`src/rtl/simple_bus_pkg.sv`:
```
// Shared constants and helpers for the simple single-word request bus.
package simple_bus_pkg;

    localparam int RD_LATENCY_MAX = 4;

    function automatic int mem_depth(input int addr_w);
        return 1 << addr_w;
    endfunction

endpackage

```
`src/rtl/simple_if.sv`:
```
// Single-word read/write request bus between one master and one slave memory.
interface simple_if #(
    parameter int ADDR_BIT_WIDTH = 2,
    parameter int DATA_BIT_WIDTH = 8
) ();

    logic [ADDR_BIT_WIDTH-1:0] addr;
    logic                      rd_req;
    logic                      wr_req;
    logic [DATA_BIT_WIDTH-1:0] wr_data;
    logic [DATA_BIT_WIDTH-1:0] rd_data;
    logic                      rd_vld;

    modport slv_port (
        input  addr, rd_req, wr_req, wr_data,
        output rd_data, rd_vld
    );

    modport mst_port (
        output addr, rd_req, wr_req, wr_data,
        input  rd_data, rd_vld
    );

endinterface

```
`src/rtl/rd_lat_pipe.sv`:
```
// Delays a valid/data pair by DEPTH cycles; each data stage only loads on a valid
// beat, so the output data holds the last valid word between responses.
module rd_lat_pipe #(
    parameter int DEPTH          = 0,
    parameter int DATA_BIT_WIDTH = 8
) (
    input  logic                      i_clk,
    input  logic                      i_sync_rst,
    input  logic                      i_vld,
    input  logic [DATA_BIT_WIDTH-1:0] i_data,
    output logic                      o_vld,
    output logic [DATA_BIT_WIDTH-1:0] o_data
);

    generate
        if (DEPTH == 0) begin : g_bypass
            logic w_unused_clk_rst;
            assign w_unused_clk_rst = i_clk ^ i_sync_rst;
            assign o_vld  = i_vld;
            assign o_data = i_data;
        end else begin : g_shift
            logic [DEPTH-1:0]          r_vld;
            logic [DATA_BIT_WIDTH-1:0] r_data [DEPTH];

            always_ff @(posedge i_clk) begin
                if (i_sync_rst) begin
                    r_vld <= '0;
                    for (int k = 0; k < DEPTH; k++) begin
                        r_data[k] <= '0;
                    end
                end else begin
                    r_vld[0] <= i_vld;
                    if (i_vld) begin
                        r_data[0] <= i_data;
                    end
                    for (int k = 1; k < DEPTH; k++) begin
                        r_vld[k] <= r_vld[k-1];
                        if (r_vld[k-1]) begin
                            r_data[k] <= r_data[k-1];
                        end
                    end
                end
            end

            assign o_vld  = r_vld[DEPTH-1];
            assign o_data = r_data[DEPTH-1];
        end
    endgenerate

endmodule

```
`src/rtl/slv_mem.sv`:
```
// Bus-slave memory with fixed read latency, access counters and a sticky
// protocol-error flag for simultaneous read/write requests.
module slv_mem
    import simple_bus_pkg::*;
#(
    parameter int ADDR_BIT_WIDTH = 2,
    parameter int DATA_BIT_WIDTH = 8,
    parameter int RD_LATENCY     = 1,
    parameter int CNT_BIT_WIDTH  = 16
) (
    input  logic                     i_clk,
    input  logic                     i_sync_rst,
    simple_if.slv_port               if_bus,
    output logic [CNT_BIT_WIDTH-1:0] o_wr_cnt,
    output logic [CNT_BIT_WIDTH-1:0] o_rd_cnt,
    output logic                     o_proto_err
);

    localparam int DEPTH = mem_depth(ADDR_BIT_WIDTH);

    generate
        if (RD_LATENCY < 1 || RD_LATENCY > RD_LATENCY_MAX) begin : g_bad_latency
            $error("slv_mem: RD_LATENCY must be within 1..RD_LATENCY_MAX");
        end
    endgenerate

    logic [DATA_BIT_WIDTH-1:0] r_mem [DEPTH];
    logic [CNT_BIT_WIDTH-1:0]  r_wr_cnt;
    logic [CNT_BIT_WIDTH-1:0]  r_rd_cnt;
    logic                      r_proto_err;
    logic                      r_rd_vld0;
    logic [DATA_BIT_WIDTH-1:0] r_rd_data0;
    logic                      w_rd_ok;
    logic                      w_wr_ok;
    logic                      w_pipe_vld;
    logic [DATA_BIT_WIDTH-1:0] w_pipe_data;

    // A read colliding with a write is dropped; the write still goes through.
    assign w_rd_ok = if_bus.rd_req & ~if_bus.wr_req;
    assign w_wr_ok = if_bus.wr_req;

    always_ff @(posedge i_clk) begin
        if (i_sync_rst) begin
            for (int k = 0; k < DEPTH; k++) begin
                r_mem[k] <= '0;
            end
        end else if (w_wr_ok) begin
            r_mem[if_bus.addr] <= if_bus.wr_data;
        end
    end

    always_ff @(posedge i_clk) begin
        if (i_sync_rst) begin
            r_wr_cnt    <= '0;
            r_rd_cnt    <= '0;
            r_proto_err <= 1'b0;
        end else begin
            if (w_wr_ok) begin
                r_wr_cnt <= r_wr_cnt + CNT_BIT_WIDTH'(1);
            end
            if (w_rd_ok) begin
                r_rd_cnt <= r_rd_cnt + CNT_BIT_WIDTH'(1);
            end
            if (if_bus.rd_req && if_bus.wr_req) begin
                r_proto_err <= 1'b1;
            end
        end
    end

    // First read stage; the data register holds its word until the next accepted read.
    always_ff @(posedge i_clk) begin
        if (i_sync_rst) begin
            r_rd_vld0  <= 1'b0;
            r_rd_data0 <= '0;
        end else begin
            r_rd_vld0 <= w_rd_ok;
            if (w_rd_ok) begin
                r_rd_data0 <= r_mem[if_bus.addr];
            end
        end
    end

    rd_lat_pipe #(
        .DEPTH          (RD_LATENCY - 1),
        .DATA_BIT_WIDTH (DATA_BIT_WIDTH)
    ) u_rd_lat_pipe (
        .i_clk      (i_clk),
        .i_sync_rst (i_sync_rst),
        .i_vld      (r_rd_vld0),
        .i_data     (r_rd_data0),
        .o_vld      (w_pipe_vld),
        .o_data     (w_pipe_data)
    );

    assign if_bus.rd_vld  = w_pipe_vld;
    assign if_bus.rd_data = w_pipe_data;
    assign o_wr_cnt       = r_wr_cnt;
    assign o_rd_cnt       = r_rd_cnt;
    assign o_proto_err    = r_proto_err;

endmodule

```
`src/flat_wrapper.sv`:
```
// flat-port wrapper written by rule: the top's interface ports become plain ports
module slv_mem_flat import simple_bus_pkg::*;
#(
    parameter int ADDR_BIT_WIDTH = 2,
    parameter int DATA_BIT_WIDTH = 8,
    parameter int RD_LATENCY     = 1,
    parameter int CNT_BIT_WIDTH  = 16
)
  (i_clk, i_sync_rst, o_wr_cnt, o_rd_cnt, o_proto_err, if_bus_addr, if_bus_rd_req, if_bus_wr_req, if_bus_wr_data, if_bus_rd_data, if_bus_rd_vld);
  simple_if #(.ADDR_BIT_WIDTH(ADDR_BIT_WIDTH), .DATA_BIT_WIDTH(DATA_BIT_WIDTH)) if_bus_i ();
  input  logic i_clk;
  input  logic i_sync_rst;
  output logic [CNT_BIT_WIDTH-1:0] o_wr_cnt;
  output logic [CNT_BIT_WIDTH-1:0] o_rd_cnt;
  output logic o_proto_err;
  input wire logic [$bits(if_bus_i.addr)-1:0] if_bus_addr;
  input wire logic [$bits(if_bus_i.rd_req)-1:0] if_bus_rd_req;
  input wire logic [$bits(if_bus_i.wr_req)-1:0] if_bus_wr_req;
  input wire logic [$bits(if_bus_i.wr_data)-1:0] if_bus_wr_data;
  output wire logic [$bits(if_bus_i.rd_data)-1:0] if_bus_rd_data;
  output wire logic [$bits(if_bus_i.rd_vld)-1:0] if_bus_rd_vld;
  assign if_bus_i.addr = if_bus_addr;
  assign if_bus_i.rd_req = if_bus_rd_req;
  assign if_bus_i.wr_req = if_bus_wr_req;
  assign if_bus_i.wr_data = if_bus_wr_data;
  assign if_bus_rd_data = if_bus_i.rd_data;
  assign if_bus_rd_vld = if_bus_i.rd_vld;
  slv_mem #(.ADDR_BIT_WIDTH(ADDR_BIT_WIDTH), .DATA_BIT_WIDTH(DATA_BIT_WIDTH), .RD_LATENCY(RD_LATENCY), .CNT_BIT_WIDTH(CNT_BIT_WIDTH)) u_core (.i_clk(i_clk), .i_sync_rst(i_sync_rst), .if_bus(if_bus_i), .o_wr_cnt(o_wr_cnt), .o_rd_cnt(o_rd_cnt), .o_proto_err(o_proto_err));
endmodule
```
`config.mk`:
```
export PLATFORM = ihp-sg13g2
export DESIGN_NAME = slv_mem_flat
export DESIGN_NICKNAME = d
export VERILOG_FILES = /design/src/rtl/simple_bus_pkg.sv /design/src/rtl/simple_if.sv /design/src/rtl/rd_lat_pipe.sv /design/src/rtl/slv_mem.sv /design/src/flat_wrapper.sv
export SDC_FILE = /design/constraint.sdc
export NUM_CORES = 1
export LEC_CHECK = 0
export BUFFER_PORTS_ARGS = -buffer_cell sg13g2_buf_2
export CAP_MARGIN = 25
export CORE_MARGIN = 35
export CORE_UTILIZATION = 53
export CTS_CLUSTER_SIZE = 5
export DETAILED_ROUTE_END_ITERATION = 10
export HOLD_SLACK_MARGIN = 0.08
export MAX_ROUTING_LAYER = Metal4
export PLACE_DENSITY = 0.73
export SKIP_LAST_GASP = 1
export SLEW_MARGIN = 20
export SYNTH_ARGS = -nofsm -noshare
export SYNTH_HDL_FRONTEND = slang
export SYNTH_SLANG_ARGS = --single-unit
```
`constraint.sdc`:
```
create_clock -name i_clk -period 1.38 [get_ports i_clk]
set_input_delay 0.207 -clock i_clk [delete_from_list [all_inputs] [get_ports i_clk]]
set_output_delay 0.207 -clock i_clk [all_outputs]
set_load 0.02 [all_outputs]
```
Word-level counts from Yosys, hierarchy flattened
Memory sizes are Yosys's and may differ from the RTL's. A register that Yosys moved wholly into a read port is not among the register bits.
Index checks and enable logic that the tools add are counted.
{"block": "op_classes", "n_mux": 8, "n_bitwise": 2, "n_reduce_logical": 2, "n_addsub": 2}
{"op": "16-bit by 1-bit adder with 16-bit output (second input constant)", "n": 2}
{"op": "8-bit two-way mux", "n": 1}
{"op": "8-bit OR reduction", "n": 1}
{"op": "1-bit two-way mux", "n": 6}
{"op": "2-bit two-way mux", "n": 1}
{"op": "1-bit bitwise AND", "n": 1}
{"op": "1-bit logical AND", "n": 1}
{"op": "1-bit NOT", "n": 1}
{"block": "totals", "reg_bits": 34, "mem_count": 1, "word_cells": 19, "mem_bits_rw": 32, "out_inout_bits": 42, "in_bits": 14}
{"name": "u_core.r_mem", "depth": 4, "word_bits": 8, "rd": 1, "rd_clocked_by_memory_dff": 1, "write_ports": 4, "line_no": "slv_mem.sv:27", "rtl": "logic [DATA_BIT_WIDTH-1:0] r_mem [DEPTH];"}

Logic depth before layout (Yosys ltp)
Gate-level depths: netlist (run 1).
{"block": "logic_depth", "ltp_word": 5, "ltp_mapped": 6, "depth_no_buf": 4}

Hierarchy
From an unflattened synthesis (run 1), not the netlist that was laid out.
{"block": "unflattened", "hier_cells": 347, "hier_area_um2": 6544.5}
{"mod": "slv_mem", "cells_per_inst": 338, "n_inst": 1, "area_each_um2": 6479.2, "seq_area_each_um2": 3625.2}
{"mod": "rd_lat_pipe", "cells_per_inst": 9, "n_inst": 1, "area_each_um2": 65.3, "seq_area_each_um2": 0.0}

Least setup slack after synthesis (run 1)
Ideal clock, no wire load.
{"block": "synth_timing", "path_kind": "register to register", "from": "reg u_core.r_wr_cnt[1], in the netlist u_core.o_wr_cnt[1]", "to": "reg u_core.r_wr_cnt[12], in the netlist u_core.o_wr_cnt[12]", "synth_period_minus_slack_ns": 1.049, "slack_ns": 0.331, "setup_ns": 0.126, "arrival_ns": 0.923, "required_time_ns": 1.254, "stages_incl_launch_ff": 7, "n_path_buf": 2, "cell_sequence": "dfrbpq_1 -> and4_1 -> buf_2 -> nand3_1 -> buf_2 -> or3_1 -> a21oi_1"}
{"block": "synth_via", "elab_chain_cells": 1}
{"element": "start: declaration", "line_no": "slv_mem.sv:28", "rtl": "logic [CNT_BIT_WIDTH-1:0] r_wr_cnt;"}
{"element": "start signal: assignment", "line_no": "slv_mem.sv:59", "rtl": "r_wr_cnt <= r_wr_cnt + CNT_BIT_WIDTH'(1);"}
{"element": "16-bit by 1-bit adder with 16-bit output", "line_no": "slv_mem.sv:59"}
No other way between the ends.
A chain may end at the register's enable or synchronous reset.

Worst setup path after layout (run 1)
{"block": "layout_timing", "from": "reg u_core.r_wr_cnt[1], in the netlist u_core.o_wr_cnt[1]", "to": "reg u_core.r_wr_cnt[11], in the netlist u_core.o_wr_cnt[11]"}
Same word-level chain as after synthesis.

==> impl_metrics.py, run 1 <==
metrics = {
    "outcome": {
        "status": "finished, violations left",
        "violations": "fanout limit",
    },
    "setup_path": {
        "cp_max_fo": 7,
        "r2r_end": "u_core.o_wr_cnt[11]$_SDFFE_PP0P_",
        "cp-start-kind": "flop",
        "end_kind": "flop",
        "worstPathRequired_ps": 1590,
        "critPathArrivalTime_ps": 1410,
        "crit_path_end": "u_core.o_wr_cnt[11]$_SDFFE_PP0P_",
        "startpoint": "u_core.o_wr_cnt[1]$_SDFFE_PP0P_",
        "regToRegSetupSlack_ps": 180,
        "path_class": "reg2reg",
        "reg2reg_from": "u_core.o_wr_cnt[1]$_SDFFE_PP0P_",
        "reg2regPathDepth": 4,
    },
    "worst_hold_path": {
        "hold_path_class": "in2reg",
        "whs_path_depth": 3,
    },
    "timing": {
        "slew_viol_final": 0,
        "drv_fanout": 1,
        "rsz0062_at_grt": "no",
        "slew_headroom_pct": 87.3,
        "final_hold_viol_count": 0,
        "tightest_slew_ps": 318,
        "fin_crit_ps": 1200,
        "fin_tns_setup_ps": 0,
        "clock_skew_ps": 2.85,
        "setup_violations": 0,
        "fmax_mhz": 835,
        "post-route-period-util_pct": 86.8,
    },
    "routing": {
        "wl_metal3_mm": 5.09,
        "wl_mm": 12.1,
        "drt_pass1_iterations": 4,
        "wl_per_cell_microns": 23.8,
        "wl_metal4_microns": 171,
        "ant_nets": 0,
        "routed_via_density": 5.29,
        "wl_metal2_mm": 6.82,
        "via_count": 2682,
        "drt-initial-drc-count": 108,
        "drcViolationCount": 0,
    },
    "synthesis": {
        "synth_seq_area_share_pct": 55.6,
        "yosysUniqueCellTypes": 26,
        "synth-seq-cells": 74,
        "netlist_instances": 341,
        "netlist_area_sq_um": 6520,
        "yosysWarnings": 1,
        "synth-main-ff-cell": "dfrbpq_1",
        "syn_avg_cell_area_sq_um": 19.1,
    },
    "layout": {
        "diodes": 0,
        "final_nets": 517,
        "finish.utilization_pct": 69.6,
        "drive_gt1_share_pct": 16.2,
        "syn_to_final_growth_pct": 24.8,
        "final_cell_mix": "dfrbpq_1, tiehi, buf_2",
    },
    "place": {
        "dp_hpwl_mm": 9.60,
        "place.port_buffers": 55,
        "gp_congestion": 0.647,
    },
    "die": {
        "die_w_microns": 181,
        "io_pins": 56,
        "rows": 28,
        "core_sq_um": 11700,
        "nWellTaps": 0,
        "initial_core_util_pct": 55.8,
        "die_height_microns": 181,
        "fp.dieArea_sq_um": 32700,
    },
    "cts": {
        "cts_tree": "done",
        "cts_root_buf": "buf_4",
        "cts_max_level": 4,
        "cts.sinks": 74,
        "cts_setup_buffers": 0,
        "clk_pin_slew_worst_paths_ps": 30,
        "numCtsBuffers": 17,
        "clk_latency_ps": 340,
        "ctsHoldBuffers": 9,
        "ctsLongestPathBuffers": 2,
        "cts_resized": 0,
    },
    "global_routing": {
        "antenna_found_initial": 0,
        "grt_max_degree": 17,
        "grt_usage_pct": 6.91,
        "grt_pass1_vias": 2774,
        "grt_first_pass_wirelength_mm": 18.8,
        "grt_overflow": 0,
    },
    "job": {
        "drv_cap": 0,
    },
    "power_and_ir_drop": {
        "power_density_nw_per_um2": 572,
        "ir_drop_mv": 9.22,
        "leakagePower_nw": 258,
    },
}
## cell families after synthesis
| family | after synthesis | share of synthesized area [%] |
|---|---|---|
| other | 1 | 0.111 |
| DFF | 74 | 55.6 |
| xor gates and xnor gates | 25 | 5.57 |
| and+or+nand+nor | 153 | 20.6 |
| muxes | 26 | 9.69 |
| buffers and inverters | 28 | 3.65 |
| AOI/OAI and AO/OA | 34 | 4.79 |
## registers in the layout, indices dropped and copies added, names as in the netlist
name and count:
u_core.r_rd_data0 8, u_core.r_mem 32, u_core.r_rd_vld0 1, u_core.o_proto_err 1, u_core.o_rd_cnt 16, u_core.o_wr_cnt 16
## how the worst min path moves through the flow
stage                                 startpoint                           endpoint
2_1_floorplan   u_core.r_mem[0][0]$_SDFFCE_PN0P_   u_core.r_mem[0][0]$_SDFFCE_PN0P_
3_3_place_gp     u_core.o_proto_err$_SDFFE_PP0P_    u_core.o_proto_err$_SDFFE_PP0P_
3_5_place_dp   u_core.r_rd_data0[6]$_SDFFE_PP0P_  u_core.r_rd_data0[6]$_SDFFE_PP0P_
4_1_cts                            if_bus_rd_req    u_core.o_proto_err$_SDFFE_PP0P_
5_1_grt                            if_bus_rd_req    u_core.o_proto_err$_SDFFE_PP0P_
6_report                           if_bus_rd_req    u_core.o_proto_err$_SDFFE_PP0P_
## synthesized netlist by cell type, types with 9 or more instances
cell	count	area (sq um)
nand2_1	49	356
nor2b_1	19	172
nor2_1	35	254
buf_1	15	109
nand2b_1	10	90.7
xnor2_1	15	218
nand3_1	9	81.6
a21oi_1	21	191
mux2_1	18	327
nand4_1	11	120
dfrbpq_1	74	3630
xor2_1	10	145
o21ai_1	12	109
## final cells by class
type,instances,area [sq um]
clock inverter,6,32.7
timing repair buffer,93,869
clock buffer,17,392
inverter,5,27.2
tie,74,537
fill,586,3560
sequential,74,3630
multi-input combinational,238,2650
## through the flow
step | setup slack (ps) | area [sq um] | std cells | power, mW | hold slack [ps]
6_report | 183 | 8130 | 507 | 4.65 | 96.2
5_1_grt | 80.8 | 8130 | 507 | 4.78 | 83.9
4_1_cts | 192 | 8130 | 507 | 4.67 | 90.4
3_5_place_dp | 123 | 7560 | 475 | 3.22 | 291
3_3_place_gp | 174 | 7560 | 475 | 3.21 | 272
2_1_floorplan | 331 | 7050 | 414 | 3.15 | 277
## per-layer routing
metal   share of wire [%]  GRT usage (%)  up-vias
Metal1                  -              -     1483
Metal2                 56           13.0     1156
Metal3                 42           7.59       43
Metal4                1.4              0        0
Metal5                  0              -        -
## where the power goes
group | internal [mW] | switching, mW
clock | 0.886 | 0.555
sequential | 2.96 | 0.0206
combinational | 0.107 | 0.119
## worst max-delay path, stage by stage (launching register included)
cell,delay (ps)
dfrbpq_1,230
and4_1,260
nand3_1,290
or3_1,210
a21oi_1,80
No activity file was read; power rests on OpenSTA's default activity.
==> run 2, diff against run 1 <==
--- a/config.mk
+++ b/config.mk
@@ -8,8 +8,7 @@
 export BUFFER_PORTS_ARGS = -buffer_cell sg13g2_buf_2
 export CAP_MARGIN = 25
 export CORE_MARGIN = 35
-export CORE_UTILIZATION = 53
-export CTS_CLUSTER_SIZE = 5
+export CORE_UTILIZATION = 51
 export DETAILED_ROUTE_END_ITERATION = 10
 export HOLD_SLACK_MARGIN = 0.08
 export MAX_ROUTING_LAYER = Metal4
==> constraint.sdc (replaced) <==
create_clock -name i_clk -period 1 [get_ports i_clk]
set_input_delay 0.15 -clock i_clk [delete_from_list [all_inputs] [get_ports i_clk]]
set_output_delay 0.15 -clock i_clk [all_outputs]
set_load 0.02 [all_outputs]
==> run 2 against run 1 <==
Against the previous run: routed wire length increased by 4.1%; clock skew increased by 1.2 ps; critical path depth increased by 4; sequential power increased by 38%; critical endpoint is now u_core.o_rd_cnt[8]$_SDFFE_PP0P_; sequential share of layout area decreased by 2.2 points; the flow still finishes with violations (fanout limit); clock power increased by 49%; power increased by 42%.
==> impl_metrics.py, run 2 (synthesized netlist as in run 1, its figures left out) <==
metrics = {
    "die": {
        "nWellTaps": 0,
        "io_pins": 56,
        "initial_core_util_pct": 52.7,
        "fp.dieArea_sq_um": 33500,
        "rows": 29,
        "die_height_microns": 183,
        "die_w_microns": 183,
        "core_sq_um": 12400,
    },
    "power_and_ir_drop": {
        "p_clk_share_pct": 32.5,
        "ir_drop_mv": 25.7,
        "p_seq_share_pct": 62.4,
        "switching_share_pct": 15.4,
        "leakagePower_nw": 287,
        "power_density_nw_per_um2": 767,
        "switchingPower_mw": 1.01,
        "power_mw": 6.59,
        "pwr-share-comb_pct": 5.1,
        "p_int_mw": 5.58,
    },
    "timing": {
        "rsz0062_at_grt": "yes",
        "drv_fanout": 1,
        "slew_headroom_pct": 85.3,
        "clock_skew_ps": 4.09,
        "slew_viol_final": 0,
        "final_hold_viol_count": 0,
        "post-route-period-util_pct": 98.9,
        "fin_crit_ps": 989,
        "tightest_slew_ps": 368,
        "setup_violations": 0,
        "fmax_mhz": 1010,
    },
    "routing": {
        "routed_via_density": 5.25,
        "wl_metal2_mm": 6.98,
        "wl_mm": 12.6,
        "wl_metal3_mm": 5.32,
        "drt-initial-drc-count": 89,
        "drcViolationCount": 0,
        "wl_per_cell_microns": 23.1,
        "via_count": 2858,
        "drt_pass1_iterations": 4,
        "wl_metal4_microns": 273,
        "ant_nets": 0,
    },
    "setup_path": {
        "regToRegSetupSlack_ps": 10,
        "max_stage_delay_ps": 350,
        "worstPathRequired_ps": 1210,
        "reg2reg_from": "u_core.o_wr_cnt[3]$_SDFFE_PP0P_",
        "r2r_end": "u_core.o_wr_cnt[15]$_SDFFE_PP0P_",
        "cp_max_fo": 7,
        "path_class": "in2reg",
        "cp_cell_sequence": "dlygate4sd3_1 -> buf_2 -> nand3b_1 -> buf_4 -> buf_1 -> nor4_2 -> xnor2_1 -> nor2_1",
        "worst_path_max_delay_cell": "dlygate4sd3_1",
        "end_kind": "flop",
        "reg2regPathDepth": 5,
        "startpoint": "if_bus_rd_req",
        "cp-start-kind": "input pin",
        "crit_path_end": "u_core.o_rd_cnt[8]$_SDFFE_PP0P_",
        "critPathArrivalTime_ps": 1200,
    },
    "cts": {
        "clk_pin_slew_worst_paths_ps": 30,
        "cts_root_buf": "buf_4",
        "numCtsBuffers": 17,
        "cts.sinks": 74,
        "cts_tree": "done",
        "clk_latency_ps": 340,
        "ctsLongestPathBuffers": 2,
        "cts_max_level": 4,
    },
    "global_routing": {
        "grt_pass1_vias": 2975,
        "grt_max_degree": 17,
        "grt_overflow": 0,
        "antenna_found_initial": 0,
        "grt_first_pass_wirelength_mm": 19.4,
        "grt_usage_pct": 7.01,
    },
    "place": {
        "place_area_sq_um": 7810,
        "dp_hpwl_mm": 9.48,
        "gp_congestion": 0.628,
        "dp.cells": 494,
        "place.port_buffers": 55,
    },
    "layout": {
        "final_nets": 545,
        "syn_to_final_growth_pct": 31.9,
        "diodes": 0,
        "final_cell_mix": "tiehi, buf_2, dfrbpq_1",
        "stdcell_area_sq_um": 8590,
        "filler_cell_count": 580,
        "drive_gt1_share_pct": 20.8,
        "regMostFlops": "u_core.r_mem",
        "final_cells": 544,
        "layout_commonest_cell": "tiehi",
        "multi_input_area_sq_um": 2690,
        "largest_reg_flops": 32,
        "seqCellArea_sq_um": 3650,
    },
    "job": {
        "drv_cap": 0,
    },
    "outcome": {
        "violations": "fanout limit",
        "status": "finished, violations left",
    },
    "worst_hold_path": {
        "hold_path_class": "in2reg",
    },
}
run 2: cell count changes in the layout (fill, tap and decap cells not counted):
cell	change
a21oi_1	-2
a21oi_2	+2
dfrbpq_1	-11
nor2_1	-2
buf_4	+5
nor4_1	-2
dlygate4sd3_1	+1
nor4_2	+2
nor2_2	+2
buf_2	+4
dfrbpq_2	+11
buf_8	+5
buf_1	+22
run 2: critical path, delay by kind of cell:
kind          cells  cell delay (ps)
buf+inv           4              650
simple gates      3              280
xor+xnor          1              120
run 2: timing repair:
item / in CTS / in global routing
setup endpoints to repair: 1 / 20
hold buffers: 10 / 0
hold endpoints to repair: 33 / 0
cloned: 0 / 0
pin swaps: 1 / 15
gates resized for setup: 0 / 11
setup buffers: 0 / 8
run 2: power by group through the flow:
stage                     Clock (mW)  Sequential (mW)  Combinational, mW
after global placement             0             4.15              0.303
final                           2.14             4.11              0.339
after global routing            2.31             4.11              0.370
after floorplan                    0             4.16              0.191
after detailed placement           0             4.15              0.307
after CTS                       2.19             4.11              0.332
run 2: worst min-delay path by stage:
| stage | end | slack [ps] | cells after the start | from |
|---|---|---|---|---|
| 2_1_floorplan | u_core.r_mem[0][0]$_SDFFCE_PN0P_ | 250 | 2 | if_bus_wr_data[0] |
| 3_3_place_gp | u_core.o_proto_err$_SDFFE_PP0P_ | 270 | 2 | u_core.o_proto_err$_SDFFE_PP0P_ |
| 3_5_place_dp | u_core.r_mem[3][2]$_DFFE_PP_ | 290 | 2 | u_core.r_mem[3][2]$_DFFE_PP_ |
| 4_1_cts | u_core.r_rd_data0[6]$_SDFFE_PP0P_ | 120 | 3 | i_sync_rst |
| 5_1_grt | u_core.r_rd_data0[6]$_SDFFE_PP0P_ | 120 | 3 | i_sync_rst |
| 6_report | u_core.r_rd_data0[6]$_SDFFE_PP0P_ | 140 | 3 | i_sync_rst |
run 2: final cells by class:
cell class                 instances  area share (%)
sequential                        74            42.4
inverter                           5           0.317
clock buffer                      26            5.32
timing repair buffer             121            14.0
multi-input combinational        238            31.3
tie                               74            6.25
clock inverter                     6           0.380
run 2: stage by stage:
| stage | hold WS, ps | utilization, % | setup slack [ps] | setup TNS, ps |
|---|---|---|---|---|
| floorplan | 246 | - | 4.21 | 0 |
| global placement | 273 | 63.2 | 9.23 | 0 |
| detailed placement | 291 | 63.2 | -8.76 | -10.5 |
| CTS | 117 | 68.5 | 11.3 | 0 |
| global route | 123 | 69.5 | -63.5 | -242 |
| finish | 135 | 69.5 | 10.9 | 0 |
run 2: layer usage:
metal,GRT usage [%],vias up,share of wire (%)
Metal2,13.0,1268,55
Metal3,7.69,41,42
Metal1,-,1549,-
Metal4,0.195,0,2.2
Metal5,-,-,0
==> run 3, diff against run 2 <==
--- a/config.mk
+++ b/config.mk
@@ -7,7 +7,7 @@
 export LEC_CHECK = 0
 export BUFFER_PORTS_ARGS = -buffer_cell sg13g2_buf_2
 export CAP_MARGIN = 25
-export CORE_MARGIN = 35
+export CORE_MARGIN = 25
 export CORE_UTILIZATION = 51
 export DETAILED_ROUTE_END_ITERATION = 10
 export HOLD_SLACK_MARGIN = 0.08
==> run 3 against run 2 <==
Against the previous run: the run still ends with fanout limit unresolved; critical path depth is 3 lower; die area is 21% lower; sequential power hardly changed; register-to-register slack hardly changed; sequential share of layout area is 0.35 points higher; cell count is 0.74% higher; clock power hardly changed; flip-flop and latch count stayed put.
==> impl_metrics.py, run 3 (synthesized netlist as in run 1, its figures left out) <==
metrics = {
    "outcome": {
        "status": "finished, violations left",
        "violations": "fanout limit",
    },
    "global_routing": {
        "grt_usage_pct": 8.58,
        "grt_overflow": 0,
        "grt_pass1_vias": 2939,
        "grt_first_pass_wirelength_mm": 18.4,
        "grt_max_degree": 17,
        "antenna_found_initial": 0,
    },
    "layout": {
        "final_cell_mix": "tiehi, buf_2, dfrbpq_1",
        "syn_to_final_growth_pct": 31.0,
        "stdcell_area_sq_um": 8540,
        "largest_reg_flops": 32,
        "regMostFlops": "u_core.r_mem",
        "layout_commonest_cell": "tiehi",
        "final_nets": 549,
        "diodes": 0,
        "drive_gt1_share_pct": 20.4,
    },
    "timing": {
        "setup_violations": 0,
        "post-route-period-util_pct": 97.4,
        "final_hold_viol_count": 0,
        "slew_viol_final": 0,
        "tightest_slew_ps": 346,
        "rsz0062_at_grt": "yes",
        "fin_crit_ps": 974,
        "fin_tns_setup_ps": 0,
        "layout_setup_ws_ps": 25.7,
        "slew_headroom_pct": 86.2,
        "fmax_mhz": 1030,
        "drv_fanout": 1,
        "clock_skew_ps": 3.42,
    },
    "cts": {
        "ctsLongestPathBuffers": 2,
        "cts_max_level": 4,
        "cts_root_buf": "buf_4",
        "clk_pin_slew_worst_paths_ps": 30,
        "clk_latency_ps": 330,
        "numCtsBuffers": 17,
        "cts.sinks": 74,
        "cts_tree": "done",
    },
    "die": {
        "die_height_microns": 163,
        "io_pins": 56,
        "nWellTaps": 0,
        "fp.dieArea_sq_um": 26600,
        "rows": 29,
        "initial_core_util_pct": 52.9,
        "core_sq_um": 12300,
        "die_w_microns": 163,
    },
    "setup_path": {
        "cp_max_fo": 8,
        "end_kind": "flop",
        "cp_cell_sequence": "nand4_1 -> buf_4 -> nor4_2 -> nand2_1 -> mux2_1",
        "max_stage_delay_ps": 180,
        "critPathArrivalTime_ps": 1190,
        "cp-start-kind": "flop",
        "regToRegSetupSlack_ps": 30,
        "worstPathRequired_ps": 1220,
        "path_class": "reg2reg",
        "worst_path_max_delay_cell": "dfrbpq_2",
    },
    "power_and_ir_drop": {
        "power_density_nw_per_um2": 770,
        "p_seq_share_pct": 62.5,
        "pwr-share-comb_pct": 5.0,
        "switching_share_pct": 15.3,
        "power_mw": 6.58,
        "ir_drop_mv": 10.9,
        "p_clk_share_pct": 32.5,
        "p_int_mw": 5.57,
        "leakagePower_nw": 276,
        "switchingPower_mw": 1.01,
    },
    "routing": {
        "drt_pass1_iterations": 4,
        "drcViolationCount": 0,
        "wl_per_cell_microns": 21.2,
        "drt-initial-drc-count": 134,
        "wl_mm": 11.6,
        "via_count": 2814,
        "ant_nets": 0,
        "routed_via_density": 5.14,
    },
    "place": {
        "dp_hpwl_mm": 8.93,
        "dp_worst_setup_slack_ps": -29.7,
        "gp_congestion": 0.646,
        "place_area_sq_um": 7840,
        "place.port_buffers": 55,
    },
    "worst_hold_path": {
        "hold_path_class": "in2reg",
    },
    "job": {
        "drv_cap": 0,
    },
}
run 3: cell types whose count changed in the layout (fill, tap and decap cells not counted), sizes merged:
| cell | previous run | this run |
|---|---|---|
| buf | 137 | 143 |
| dlygate4sd3 | 10 | 8 |
run 3: final timing paths:
check | from | endpoint | cells past startpoint
setup / recovery | u_core.o_rd_cnt[3]$_SDFFE_PP0P_ | u_core.o_rd_cnt[14]$_SDFFE_PP0P_ | 5
hold / removal | if_bus_rd_req | u_core.o_proto_err$_SDFFE_PP0P_ | 4
setup reg to reg | u_core.o_rd_cnt[3]$_SDFFE_PP0P_ | u_core.o_rd_cnt[14]$_SDFFE_PP0P_ | 5
hold reg to reg | u_core.r_mem[3][0]$_DFFE_PP_ | u_core.r_mem[3][0]$_DFFE_PP_ | 2
run 3: repair_timing:
item / in CTS / in global routing
gates resized for setup: 0 / 11
hold endpoints to repair: 32 / 0
endpoints found under the setup margin: 0 / 15
setup buffers: 0 / 4
hold buffers: 8 / 0
run 3: metal layers:
metal   global-route usage (%)  vias up  share of wire, %  wire length, microns
Metal3                    9.52       28                43                  5000
Metal4                       0        0               1.2                   145
Metal5                       -        -                 0                     0
Metal2                    15.9     1232                56                  6460
Metal1                       -     1554                 -                     -
run 3: power groups by stage:
stage | combinational [mW] | sequential [mW] | clock, mW
after floorplan | 0.191 | 4.16 | 0
after global placement | 0.298 | 4.15 | 0
after detailed placement | 0.303 | 4.15 | 0
after CTS | 0.324 | 4.11 | 2.18
after global routing | 0.366 | 4.11 | 2.31
final | 0.331 | 4.11 | 2.14
run 3: stage by stage:
| stage | hold WS, ps | utilization, % | instances |
|---|---|---|---|
| finish | 112 | 69.3 | 548 |
| global route | 89.5 | 69.3 | 548 |
| CTS | 87.7 | 68.7 | 544 |
| detailed placement | 289 | 63.7 | 504 |
| global placement | 278 | 63.7 | 504 |
| floorplan | 246 | - | 414 |
run 3: worst max-delay path, delay by kind of cell (launching register included):
family,cells,cell delay (ps)
flip-flops,1,180
multiplexers,1,140
buffers and inverters,1,140
AND/OR/NAND/NOR,3,400
run 3: final cells by class:
type,instances,area [sq um]
tie cells,74,537
multi-input cells,238,2680
fillers,621,3770
flip-flops and latches,74,3650
inverters,5,27.2
clock buffers,26,457
repair buffers,125,1150
clock inverters,6,32.7
